### src/rtl/npu_pkg.sv
// Shared definitions for the NPU command sequencer: opcodes, FSM states,
// status bit positions and the default result width.
package npu_pkg;

    localparam logic [7:0] OP_WR_WGT     = 8'h01;
    localparam logic [7:0] OP_WR_ACT     = 8'h02;
    localparam logic [7:0] OP_RUN        = 8'h10;
    localparam logic [7:0] OP_RD_RES     = 8'h20;
    localparam logic [7:0] OP_RD_STATUS  = 8'h30;
    localparam logic [7:0] OP_CLR_STATUS = 8'h3F;

    localparam int RES_W_DEF = 16;

    localparam int ST_TIMEOUT  = 15;
    localparam int ST_ILLEGAL  = 14;
    localparam int ST_ZERO_LEN = 13;

    typedef enum logic [2:0] {
        S_IDLE,
        S_WRITE,
        S_RUN_START,
        S_RUN_WAIT,
        S_READ_REQ,
        S_READ_CAP,
        S_RESP
    } seq_state_e;

endpackage

### src/rtl/npu_run_watchdog.sv
// Cycle counter for a MAC run: held clear outside the wait window, counts while
// enabled and flags the last permitted cycle of the window.
module npu_run_watchdog #(
    parameter int TIMEOUT_CYC = 4096
) (
    input  logic clk,
    input  logic rst,
    input  logic clear,
    input  logic enable,
    output logic expire
);

    localparam int CNT_W = (TIMEOUT_CYC > 1) ? $clog2(TIMEOUT_CYC) : 1;

    logic [CNT_W-1:0] count;

    always_ff @(posedge clk) begin
        if (rst || clear) begin
            count <= '0;
        end else if (enable) begin
            count <= count + 1'b1;
        end
    end

    // Asserted during the final wait cycle so the abort lands one cycle later.
    assign expire = enable && (count == CNT_W'(TIMEOUT_CYC - 1));

endmodule

### src/rtl/npu_cmd_sequencer.sv
// Host frame decoder and NPU run sequencer: buffer writes, supervised MAC runs,
// result/status readback into the MISO response register.
module npu_cmd_sequencer
    import npu_pkg::*;
#(
    parameter int ADDR_W      = 8,
    parameter int VAL_W       = 8,
    parameter int RES_W       = RES_W_DEF,
    parameter int TIMEOUT_CYC = 4096
) (
    input  logic              clk,
    input  logic              rst,
    input  logic              frame_valid,
    input  logic [7:0]        frame_cmd,
    input  logic [15:0]       frame_data,
    output logic              frame_ready,
    output logic              wgt_we,
    output logic              act_we,
    output logic [ADDR_W-1:0] buf_addr,
    output logic [VAL_W-1:0]  buf_wdata,
    output logic              mac_start,
    output logic [7:0]        mac_len,
    input  logic              mac_done,
    output logic              mac_abort,
    output logic              res_re,
    output logic [ADDR_W-1:0] res_addr,
    input  logic [RES_W-1:0]  res_rdata,
    output logic [RES_W-1:0]  tx_data,
    output logic              tx_valid,
    input  logic              tx_ack,
    output logic              done,
    output logic [15:0]       status
);

    seq_state_e state, state_next;

    logic             accept;
    logic             wd_expire;
    logic             flag_to, flag_ill, flag_zl;
    logic [7:0]       run_cnt;

    logic             wgt_we_n, act_we_n, mac_start_n, mac_abort_n, res_re_n;
    logic             done_n, ready_n, tx_valid_n;
    logic             flag_to_n, flag_ill_n, flag_zl_n;
    logic [7:0]       run_cnt_n, mac_len_n;
    logic [RES_W-1:0] tx_data_n;

    assign accept = frame_valid && frame_ready;

    npu_run_watchdog #(
        .TIMEOUT_CYC(TIMEOUT_CYC)
    ) u_watchdog (
        .clk    (clk),
        .rst    (rst),
        .clear  (state != S_RUN_WAIT),
        .enable (state == S_RUN_WAIT),
        .expire (wd_expire)
    );

    always_comb begin
        status              = '0;
        status[ST_TIMEOUT]  = flag_to;
        status[ST_ILLEGAL]  = flag_ill;
        status[ST_ZERO_LEN] = flag_zl;
        status[7:0]         = run_cnt;
    end

    always_comb begin
        state_next  = state;
        wgt_we_n    = 1'b0;
        act_we_n    = 1'b0;
        mac_start_n = 1'b0;
        mac_abort_n = 1'b0;
        res_re_n    = 1'b0;
        mac_len_n   = mac_len;
        flag_to_n   = flag_to;
        flag_ill_n  = flag_ill;
        flag_zl_n   = flag_zl;
        run_cnt_n   = run_cnt;
        tx_data_n   = tx_data;
        tx_valid_n  = tx_valid && !tx_ack;

        case (state)
            S_IDLE: begin
                if (accept) begin
                    // Single-cycle commands act at acceptance and pass through
                    // WRITE with no strobe, so every frame ends in RESP.
                    case (frame_cmd)
                        OP_WR_WGT: begin
                            wgt_we_n   = 1'b1;
                            state_next = S_WRITE;
                        end
                        OP_WR_ACT: begin
                            act_we_n   = 1'b1;
                            state_next = S_WRITE;
                        end
                        OP_RUN: begin
                            if (frame_data[7:0] == 8'd0) begin
                                flag_zl_n  = 1'b1;
                                state_next = S_RESP;
                            end else begin
                                mac_start_n = 1'b1;
                                mac_len_n   = frame_data[7:0];
                                state_next  = S_RUN_START;
                            end
                        end
                        OP_RD_RES: begin
                            res_re_n   = 1'b1;
                            state_next = S_READ_REQ;
                        end
                        OP_RD_STATUS: begin
                            tx_data_n  = RES_W'(status);
                            tx_valid_n = 1'b1;
                            state_next = S_WRITE;
                        end
                        OP_CLR_STATUS: begin
                            flag_to_n  = 1'b0;
                            flag_ill_n = 1'b0;
                            flag_zl_n  = 1'b0;
                            run_cnt_n  = 8'd0;
                            state_next = S_WRITE;
                        end
                        default: begin
                            flag_ill_n = 1'b1;
                            state_next = S_WRITE;
                        end
                    endcase
                end
            end
            S_WRITE:     state_next = S_RESP;
            S_RUN_START: state_next = S_RUN_WAIT;
            S_RUN_WAIT: begin
                // Completion wins over a coincident expiry.
                if (mac_done) begin
                    run_cnt_n  = run_cnt + 8'd1;
                    state_next = S_RESP;
                end else if (wd_expire) begin
                    mac_abort_n = 1'b1;
                    flag_to_n   = 1'b1;
                    state_next  = S_RESP;
                end
            end
            S_READ_REQ:  state_next = S_READ_CAP;
            S_READ_CAP: begin
                tx_data_n  = res_rdata;
                tx_valid_n = 1'b1;
                state_next = S_RESP;
            end
            S_RESP:      state_next = S_IDLE;
            default:     state_next = S_IDLE;
        endcase

        done_n  = (state_next == S_RESP);
        ready_n = (state_next == S_IDLE);
    end

    always_ff @(posedge clk) begin
        if (rst) begin
            state       <= S_IDLE;
            frame_ready <= 1'b1;
            wgt_we      <= 1'b0;
            act_we      <= 1'b0;
            mac_start   <= 1'b0;
            mac_abort   <= 1'b0;
            res_re      <= 1'b0;
            done        <= 1'b0;
            mac_len     <= 8'd0;
            tx_data     <= '0;
            tx_valid    <= 1'b0;
            flag_to     <= 1'b0;
            flag_ill    <= 1'b0;
            flag_zl     <= 1'b0;
            run_cnt     <= 8'd0;
        end else begin
            state       <= state_next;
            frame_ready <= ready_n;
            wgt_we      <= wgt_we_n;
            act_we      <= act_we_n;
            mac_start   <= mac_start_n;
            mac_abort   <= mac_abort_n;
            res_re      <= res_re_n;
            done        <= done_n;
            mac_len     <= mac_len_n;
            tx_data     <= tx_data_n;
            tx_valid    <= tx_valid_n;
            flag_to     <= flag_to_n;
            flag_ill    <= flag_ill_n;
            flag_zl     <= flag_zl_n;
            run_cnt     <= run_cnt_n;
        end
    end

    // Operand registers only qualify strobes, so they carry no reset.
    always_ff @(posedge clk) begin
        if (accept) begin
            buf_addr  <= frame_data[15 -: ADDR_W];
            buf_wdata <= frame_data[VAL_W-1:0];
            res_addr  <= frame_data[ADDR_W-1:0];
        end
    end

endmodule

### config.mk
export PLATFORM = asap7
export DESIGN_NAME = npu_cmd_sequencer
export DESIGN_NICKNAME = d
export VERILOG_FILES = /design/src/rtl/npu_pkg.sv /design/src/rtl/npu_run_watchdog.sv /design/src/rtl/npu_cmd_sequencer.sv
export SDC_FILE = /design/constraint.sdc
export NUM_CORES = 1
export LEC_CHECK = 0
export BUFFER_PORTS_ARGS = -buffer_cell BUFx4_ASAP7_75t_R
export CAP_MARGIN = 20
export CORE_MARGIN = 2
export CORE_UTILIZATION = 32
export CORNER = TC
export CTS_CLUSTER_SIZE = 25
export DETAILED_ROUTE_END_ITERATION = 10
export PLACE_DENSITY_LB_ADDON = 0.3
export SYNTH_ARGS = -nofsm -noshare
export SYNTH_HDL_FRONTEND = slang
export SYNTH_SLANG_ARGS = --single-unit
### constraint.sdc
# times in ps, capacitances in fF
create_clock -name clk -period 430 [get_ports clk]
set_input_delay 64.5 -clock clk [delete_from_list [all_inputs] [get_ports clk]]
set_output_delay 64.5 -clock clk [all_outputs]
set_load 10 [all_outputs]
==> summary.md, run 1 <==
| Metric | Value |
|---|---|
| Share of cells above drive strength 1 | `0.421` |
| Hold EP | `wgt_we` |
| GP Congestion | `roughly 0.56` |
| Max Fclk | `3040 MHz` |
| Post-route core utilization | `0.425` |
| DR WL/cell | `2.05 µm` |
| CP max stage delay | `84 ps` |
| CP Max Fanout | `28` |
| M2 wire length | `481 µm` |
| Mapped Cells | `409` |
| Die height | `16.6 µm` |
| Die area | `274 µm²` |
| Mapped Area | `roughly 50 µm²` |
| # resized after CTS | `0` |
| M4 wire len | `approximately 120 µm` |
| Worst Path Buf+Inv | `1` |
| Post-synth ARST share | `0` |
| Yosys cell types | `33` |
| Internal power | `~490 µW` |
| Post-route ant nets | `0` |
| RSZ-0062 raised after global routing | `false` |
| Highest metal used | `M5` |
| # setup viols final | `0` |
| N_diodes | `0` |
| Power per Cell Area | `12900 mW/mm²` |
| Area taken by flip-flops and latches | `21.6 µm²` |
| Port bufs | `111` |
| FILL cells | `789` |
| Drt first pass iters | `4` |
| Clock buffer depth | `2` |
| Worst Skew | `3.71 ps` |
| Logic gate share of total power | `0.450` |
| Post-placement cell area | `62.1 µm²` |
| CTS tree | `built` |
| Max VDD drop | `3.49 mV` |
| DR WL M3 | `around 510 µm` |
| First-iteration detailed-routing DRC count | `just under 100` |
| Max-cap violations | `0` |
| Area of the multi-input gates | `~23 µm²` |
| Die span in x | `between 15 and 20 µm` |
| Crit path max-delay family | `compound AO/OA/AOI/OAI gates` |
| Initial core utilization | `0.333` |
| FF-to-FF path depth | `5` |
| Post-DP HPWL | `984 µm` |
| Slew HR | `0.526` |
| Area added between synthesis and finish | `27.6%` |
| R2R setup slack | `101 ps` |
| Most common cell after layout, fill and taps aside | `BUFx4` |
| Post-cts hold buffer count | `0` |
| Run status | `finished clean` |
| Pleak | `64.9 nW` |
| Worst Hold Class | `in2reg` |
| WP data arrival | `388 ps` |
| Worst-Skew Late Latency | `approximately 63 ps` |
| Hold depth | `2` |
| GRT Total Usage | `0.0534` |
| Row count | `45` |
| DRT Wirelength | `roughly 1.2 mm` |
| TritonCTS buffer count | `9` |
| TNS Setup | `0 ps` |
| Commonest cells after routing, fill and taps aside | `120 x BUFx4, 74 x INVx1, 74 x DFFHQNx1` |
| Number of global-route vias before repair | `3575` |
| Pin count of the biggest net entering global routing | `29` |
| # DRC | `0` |
| H-tree depth | `3` |
| Share of synthesized area occupied by flip-flops and latches | `0.427` |
| First-pass GRT wire length | `1.88 mm` |
| Worst path cell trace | `INVx1 > OR3x1 > OA31x2 > AO22x1 > AND2x2` |
| Pwr Total | `829 µW` |
| Core Region | `152 µm²` |
| Critical Path Sink Type | `flop` |
| Commonest register cell after synthesis | `DFFHQNx1` |
| Min Tclk post-route | `329 ps` |
| Post-CTS setup buffers | `0` |
| Clock transition at the registers of the reported paths | `23 ps` |
| Yosys reg bits | `between 70 and 80` |
| Startpoint types | `flop` |
| Worst EP required | `489 ps` |
| CTS sink cnt | `74` |
| Nets@finish | `546` |
| Slew Viols, Final | `0` |
| Dpl ws | `91.3 ps` |
| Fin. Hold Viols | `0` |
| I/O pins | `roughly 120` |
| Remaining global-route overflow | `0` |
| Crit Path Class | `reg2reg` |
| DR vias | `between 3000 and 4000` |
| YS warnings | `1` |
| Vias per Instance | `6.32` |
| CP max-delay cell | `OA31x2` |
| Worst r2r dst | `tx_data[8]` |
| Synthesized area per cell | `0.123 µm²` |
| CTS root buffer | `BUFx4` |
| Tcrit/Tclk final | `0.764` |
| Worst slew pin tran | `152 ps` |
| Final worst slack | `between 100 and 150 ps` |
| Sequential cell fraction of total power | `0.344` |
| Final Cell Area | `64.4 µm²` |
| Switch share | `0.404` |
| Worst r2r src | `state[1]` |
| Min-delay src | `frame_cmd[0]` |
| Psw | `335 µW` |
| Clk pwr share | `0.206` |
## final cells by class
cell class	instances	area share
multi-input combinational	224	0.357
sequential	74	0.335
timing repair buffer	112	0.177
inverter	75	0.0512
tap	90	0.0408
clock buffer	15	0.0342
tie	5	0.00340
clock inverter	1	0.00113
## how the worst max path moves through the flow
stage / from / end / slack [ps] / depth (start not counted)
6_report: state[1] / tx_data[8] / 101 / 5
5_1_grt: state[1] / tx_data[9] / 85 / 5
4_1_cts: state[1] / tx_data[9] / 100 / 5
3_5_place_dp: frame_valid / tx_data[9] / 91 / 6
3_3_place_gp: frame_valid / tx_data[9] / 95 / 6
2_1_floorplan: u_watchdog.count[0] / u_watchdog.count[11] / 125 / 6
## synth_stat cells (2+ instances only)
cell type  count  area share
XOR2x2         6       0.019
OAI21x1        7       0.016
OR3x1         20       0.035
BUFx2         33       0.048
NAND2x1       23       0.040
OA211x2       23       0.053
INVx1         74       0.064
AOI21x1        3      0.0069
OR5x1          5       0.012
OA21x2        12       0.024
AO22x1         6       0.016
AND4x1         7       0.014
NOR2x1         7       0.012
BUFx3          2      0.0035
AO21x1        25       0.043
OR4x1         10       0.020
AND3x1        20       0.035
AO31x2         3       0.014
OR2x2         11       0.019
AND2x2        26       0.045
DFFHQNx1      74        0.43
## sequential cells by signal (all words and copies together), names as in the netlist
signal	flops
res_re	1
frame_ready	1
tx_data	16
flag_zl	1
wgt_we	1
flag_ill	1
res_addr	8
flag_to	1
mac_start	1
act_we	1
run_cnt	8
buf_addr	8
done	1
tx_valid	1
mac_abort	1
u_watchdog.count	12
mac_len	8
state	3
## power groups by stage
stage          clock network [mW]  logic [mW]  registers [mW]
2_1_floorplan                   0       0.297           0.286
3_3_place_gp                    0       0.375           0.294
3_5_place_dp                    0       0.376           0.294
4_1_cts                     0.173       0.377           0.285
5_1_grt                     0.180       0.386           0.288
6_report                    0.171       0.373           0.285
## per-stage QoR
| step | hold slack (ps) | cells |
|---|---|---|
| floorplan | 58.9 | 413 |
| global placement | 61.5 | 580 |
| detailed placement | 60.6 | 580 |
| CTS | 26.4 | 596 |
| global route | 26.2 | 596 |
| finish | 29.5 | 596 |
## layer usage
layer	vias to the layer above	GRT usage
M2	1944	0.110
M7	-	0
M4	89	0.0295
M6	0	0
M1	1516	-
M3	215	0.0921
M5	0	0.0327
## kinds of logic (layout without fill, tap and decap cells)
logic type      count (synthesis)  in the layout  share of synthesized area
flops                          74             74                      0.427
compound gates                 85             85                      0.193
simple gates                  132            132                      0.240
other cells                     1              5                   0.000867
buf+inv                       110            203                      0.116
xor+xnor                        7              7                     0.0222
## worst reg2reg max path, stage by stage (launching register included)
cell and delay [ps]:
DFFHQNx1 77, INVx1 33, OR3x1 61, OA31x2 85
AO22x1 49, AND2x2 20
No activity file was read; power rests on OpenSTA's default activity.
==> run 2, diff against run 1 <==
Clock period 430 ps to 320 ps, I/O delays scaled along.
==> summary.md, run 2 (synthesis gave the netlist of run 1 again) <==
| Metric | Value |
|---|---|
| RSZ-0062 raised after global routing | `false` |
| M2 wire length | `481 µm` |
| Max VDD drop | `5.30 mV` |
| WP data arrival | `359 ps` |
| Die height | `~17 µm` |
| Share of cells above drive strength 1 | `0.431` |
| Tcrit/Tclk final | `0.958` |
| Most common cell after layout, fill and taps aside | `BUFx4` |
| CP Max Fanout | `28` |
| WHS | `12.0 ps` |
| GRT Total Usage | `0.0544` |
| Row count | `45` |
| Post-route ant nets | `0` |
| Pwr Total | `1.15 mW` |
| Largest register by flop count | `tx_data` |
| Min Tclk post-route | `a little over 300 ps` |
| Worst-Skew Late Latency | `63 ps` |
| Clock transition at the registers of the reported paths | `about 24 ps` |
| Fin. Hold Viols | `0` |
| Post-DP HPWL | `just under 1 mm` |
| Area of the multi-input gates | `23.0 µm²` |
| Run status | `finished clean` |
| Worst EP required | `373 ps` |
| Commonest cells after routing, fill and taps aside | `120 x BUFx4, 74 x INVx1, 74 x DFFHQNx1` |
| # DRC | `0` |
| Die span in x | `16.6 µm` |
| Number of global-route vias before repair | `3686` |
| Pleak | `66.8 nW` |
| Worst slew pin tran | `153 ps` |
| Post-route core utilization | `0.432` |
| Drt first pass iters | `3` |
| Port bufs | `111` |
| First-iteration detailed-routing DRC count | `between 100 and 150` |
| # resized after CTS | `0` |
| Startpoint types | `flop` |
| Remaining global-route overflow | `0` |
| Vias per Instance | `between 6 and 7` |
| Max-cap violations | `0` |
| CTS sink cnt | `74` |
| CTS root buffer | `BUFx4` |
| Crit path max-delay family | `compound AO/OA/AOI/OAI gates` |
| Critical Path Sink Type | `flop` |
| Slew HR | `0.523` |
| Max Fclk | `3260 MHz` |
| Core Region | `152 µm²` |
| Worst Hold Class | `in2reg` |
| DRT Wirelength | `1.22 mm` |
| DR WL/cell | `2.02 µm` |
| M4 wire len | `roughly 110 µm` |
| H-tree depth | `3` |
| First-pass GRT wire length | `1.90 mm` |
| DR WL M3 | `~530 µm` |
| Worst Path Buf+Inv | `0` |
| Slew Viols, Final | `0` |
| Die area | `274 µm²` |
| # setup viols final | `0` |
| Crit Path Class | `reg2reg` |
| Post-cts hold buffer count | `0` |
| CP max-delay cell | `OA31x2` |
| Worst Skew | `3.47 ps` |
| Pin count of the biggest net entering global routing | `29` |
| Clock buffer depth | `2` |
| DR vias | `roughly 3800` |
| TNS Setup | `0 ps` |
| Largest register FFs | `16` |
| Nets@finish | `555` |
| I/O pins | `117` |
| CP max stage delay | `82 ps` |
| Area taken by flip-flops and latches | `21.6 µm²` |
| Initial core utilization | `0.333` |
| GP Congestion | `around 0.56` |
| Worst path cell trace | `NAND2x1 > OR4x1 > OA31x2 > AO22x1 > AND2x2` |
| Area added between synthesis and finish | `29.7%` |
| N_diodes | `0` |
| TritonCTS buffer count | `9` |
| Largest regs | `tx_data (16), u_watchdog.count (12)` |
| FILL cells | `760` |
| Post-CTS setup buffers | `0` |
| CTS tree | `built` |
| Power per Cell Area | `~18000 mW/mm²` |
[run 2: layout make-up]
type | count | share of cell area
Inverter | 75 | 0.0503
Multi-Input combinational cell | 224 | 0.351
Timing Repair Buffer | 121 | 0.186
Sequential cell | 74 | 0.330
Clock buffer | 16 | 0.0390
Tie cell | 5 | 0.00334
Tap cell | 90 | 0.0401
[run 2: worst paths after layout]
path              slack (ps)         end  cells after the start    startpoint
setup / recovery          14  tx_data[9]                      5      state[0]
hold / removal            12      wgt_we                      2  frame_cmd[0]
setup reg to reg          14  tx_data[9]                      5      state[0]
hold reg to reg           62     flag_zl                      1       flag_zl
[run 2: per-stage QoR]
stage	cells	area, µm²	worst slack, ps
CTS	605	65.4	18.1
finish	605	65.4	13.5
floorplan	413	50.7	15.3
global placement	589	62.9	14.0
detailed placement	589	62.9	10.1
global route	605	65.4	0.202
[run 2: worst register-to-register path, stage delays in order (launching register included)]
cell,delay (ps)
DFFHQNx1,77
NAND2x1,28
OR4x1,43
OA31x2,83
AO22x1,44
AND2x2,20
[run 2: layer usage]
layer  part of all wire  track usage
M2                 0.39        0.113
M3                 0.43       0.0966
M4                0.092       0.0262
M5                0.081       0.0328
M6                    0            0
M7                    0            0
[run 2: where the power goes]
part           switching [mW]  internal, mW  leakage (nW)
combinational           0.335         0.184          46.9
clock                  0.0974         0.155          3.53
sequential             0.0194         0.355          16.4
==> run 3, diff against run 2 <==
Settings changed: BUFFER_PORTS_ARGS -buffer_cell BUFx4_ASAP7_75t_R to unset, DONT_BUFFER_PORTS set to 1.
==> summary.md, run 3 (synthesis gave the netlist of run 1 again) <==
| Metric | Value |
|---|---|
| Min Tclk post-route | `293 ps` |
| Hold depth | `2` |
| Post-route ant nets | `0` |
| Worst r2r dst | `flag_to` |
| Tcrit/Tclk final | `0.917` |
| Row count | `45` |
| TNS Setup | `0 ps` |
| Run status | `finished clean` |
| Core Region | `152 µm²` |
| Hold EP | `state[2]` |
| Power per Cell Area | `19400 mW/mm²` |
| I/O pins | `117` |
| Crit Path Class | `reg2reg` |
| Max Fclk | `3410 MHz` |
| Port bufs | `0` |
| # setup viols final | `0` |
| Most repeated library cell on the critical path | `OR5x1` |
| Worst Skew | `3.97 ps` |
| CP max-delay cell | `OR5x1` |
| Crit path max-delay family | `simple AND/OR/NAND/NOR gates` |
| Post-DP HPWL | `932 µm` |
| Largest register FFs | `16` |
| Die span in x | `16.6 µm` |
| Post-CTS setup buffers | `0` |
| Slew HR | `0.518` |
| First-pass GRT wire length | `about 1.8 mm` |
| N_diodes | `0` |
| Initial core utilization | `0.333` |
| # resized after CTS | `0` |
| Min-delay src | `frame_cmd[4]` |
| DR vias | `roughly 3600` |
| RSZ-0062 raised after global routing | `false` |
| Remaining global-route overflow | `0` |
| Critical Path Sink Type | `flop` |
| CTS sink cnt | `74` |
| TritonCTS buffer count | `9` |
| # DRC | `0` |
| H-tree depth | `3` |
| Worst slew pin tran | `154 ps` |
| Die height | `16.6 µm` |
| Area added between synthesis and finish | `15.5%` |
| Pwr Total | `1.13 mW` |
| FF-to-FF path depth | `6` |
| Worst r2r src | `u_watchdog.count[2]` |
| Pin count of the biggest net entering global routing | `29` |
| Worst-Skew Late Latency | `~64 ps` |
| Vias per Instance | `6.70` |
| GRT Total Usage | `0.0534` |
| WP data arrival | `346 ps` |
| Clock buffer depth | `2` |
| Fin. Hold Viols | `0` |
| Slew Viols, Final | `0` |
| Worst path cell trace | `OR4x1 > OR5x1 > BUFx3 > OR5x1 > INVx2 > AO21x2` |
| Clock transition at the registers of the reported paths | `25 ps` |
| Max VDD drop | `4.74 mV` |
| Start point of the critical path | `u_watchdog.count[2]` |
| Largest register by flop count | `tx_data` |
| Worst Hold Class | `in2reg` |
| Max-cap violations | `0` |
| First-iteration detailed-routing DRC count | `54` |
| Drt first pass iters | `3` |
| Nets@finish | `490` |
| R2R setup slack | `27 ps` |
| Worst EP required | `roughly 370 ps` |
| DR WL/cell | `about 2.3 µm` |
| Share of cells above drive strength 1 | `0.349` |
| Number of global-route vias before repair | `3262` |
| Startpoint types | `flop` |
| Largest regs | `tx_data (16), u_watchdog.count (12)` |
| GP Congestion | `roughly 0.57` |
| CTS tree | `built` |
| Post-cts hold buffer count | `25` |
| DRT Wirelength | `1.24 mm` |
| FILL cells | `758` |
| Commonest cells after routing, fill and taps aside | `74 x INVx1, 74 x DFFHQNx1, 31 x BUFx2` |
| CTS root buffer | `BUFx4` |
| Die area | `274 µm²` |
| Worst Path Buf+Inv | `2` |
| Pleak | `~54 nW` |
| CP Max Fanout | `5` |
| CP max stage delay | `65 ps` |
## run 3: cell types whose count changed in the layout (fill, tap and decap cells not counted), sizes merged
cell	delta
BUF	-66
INV	+1
## run 3: worst max path at each step
stage / slack, ps / endpoint / cells after the start
after detailed placement: 24 / flag_to / 6
after floorplan: 15 / u_watchdog.count[11] / 6
final: 27 / flag_to / 6
after global placement: 30 / flag_to / 6
after global routing: 18 / flag_to / 6
after CTS: 25 / flag_to / 6
## run 3: power breakdown
part	internal, mW	switching (mW)	leakage, nW
Sequential	0.355	0.0172	16.4
Combinational	0.121	0.327	33.3
Clock	0.202	0.106	4.63
Total	0.678	0.450	54.3
## run 3: area by class of cell
type	count	area, µm²	area share
Multi-Input combinational cell	224	23.0	0.394
Inverter	75	3.30	0.0565
Timing Repair Buffer	56	4.45	0.0763
Tie cell	5	0.219	0.00375
Clock inverter	1	0.0729	0.00125
Tap cell	90	2.62	0.0450
Sequential cell	74	21.6	0.370
Clock buffer	15	3.08	0.0528
## run 3: routing by layer
| metal | track usage | routed length, µm | vias to the layer above |
|---|---|---|---|
| M7 | 0 | 0 | - |
| M6 | 0 | 0 | 0 |
| M5 | 0.0310 | 98 | 0 |
| M4 | 0.0300 | 128 | 90 |
| M3 | 0.0933 | 526 | 240 |
| M2 | 0.110 | 485 | 1882 |
| M1 | - | - | 1404 |
## run 3: worst reg2reg max path, stage by stage (launching register included)
cell      delay [ps]
DFFHQNx1          63
OR4x1             46
OR5x1             65
BUFx3             32
OR5x1             50
INVx2             11
AO21x2            16
## run 3: per-stage QoR
| stage | instance area, µm² | hold WS [ps] | worst slack [ps] | util | cells |
|---|---|---|---|---|---|
| final | 58.3 | 7.62 | 26.5 | 0.385 | 540 |
| after global routing | 58.3 | 3.37 | 18.4 | 0.385 | 540 |
| after CTS | 57.9 | 0.293 | 25.1 | 0.382 | 534 |
| after detailed placement | 52.9 | 48.5 | 24.1 | 0.349 | 493 |
| after global placement | 52.9 | 48.1 | 30.2 | 0.349 | 493 |
| after floorplan | 50.7 | 58.9 | 15.3 | - | 413 |
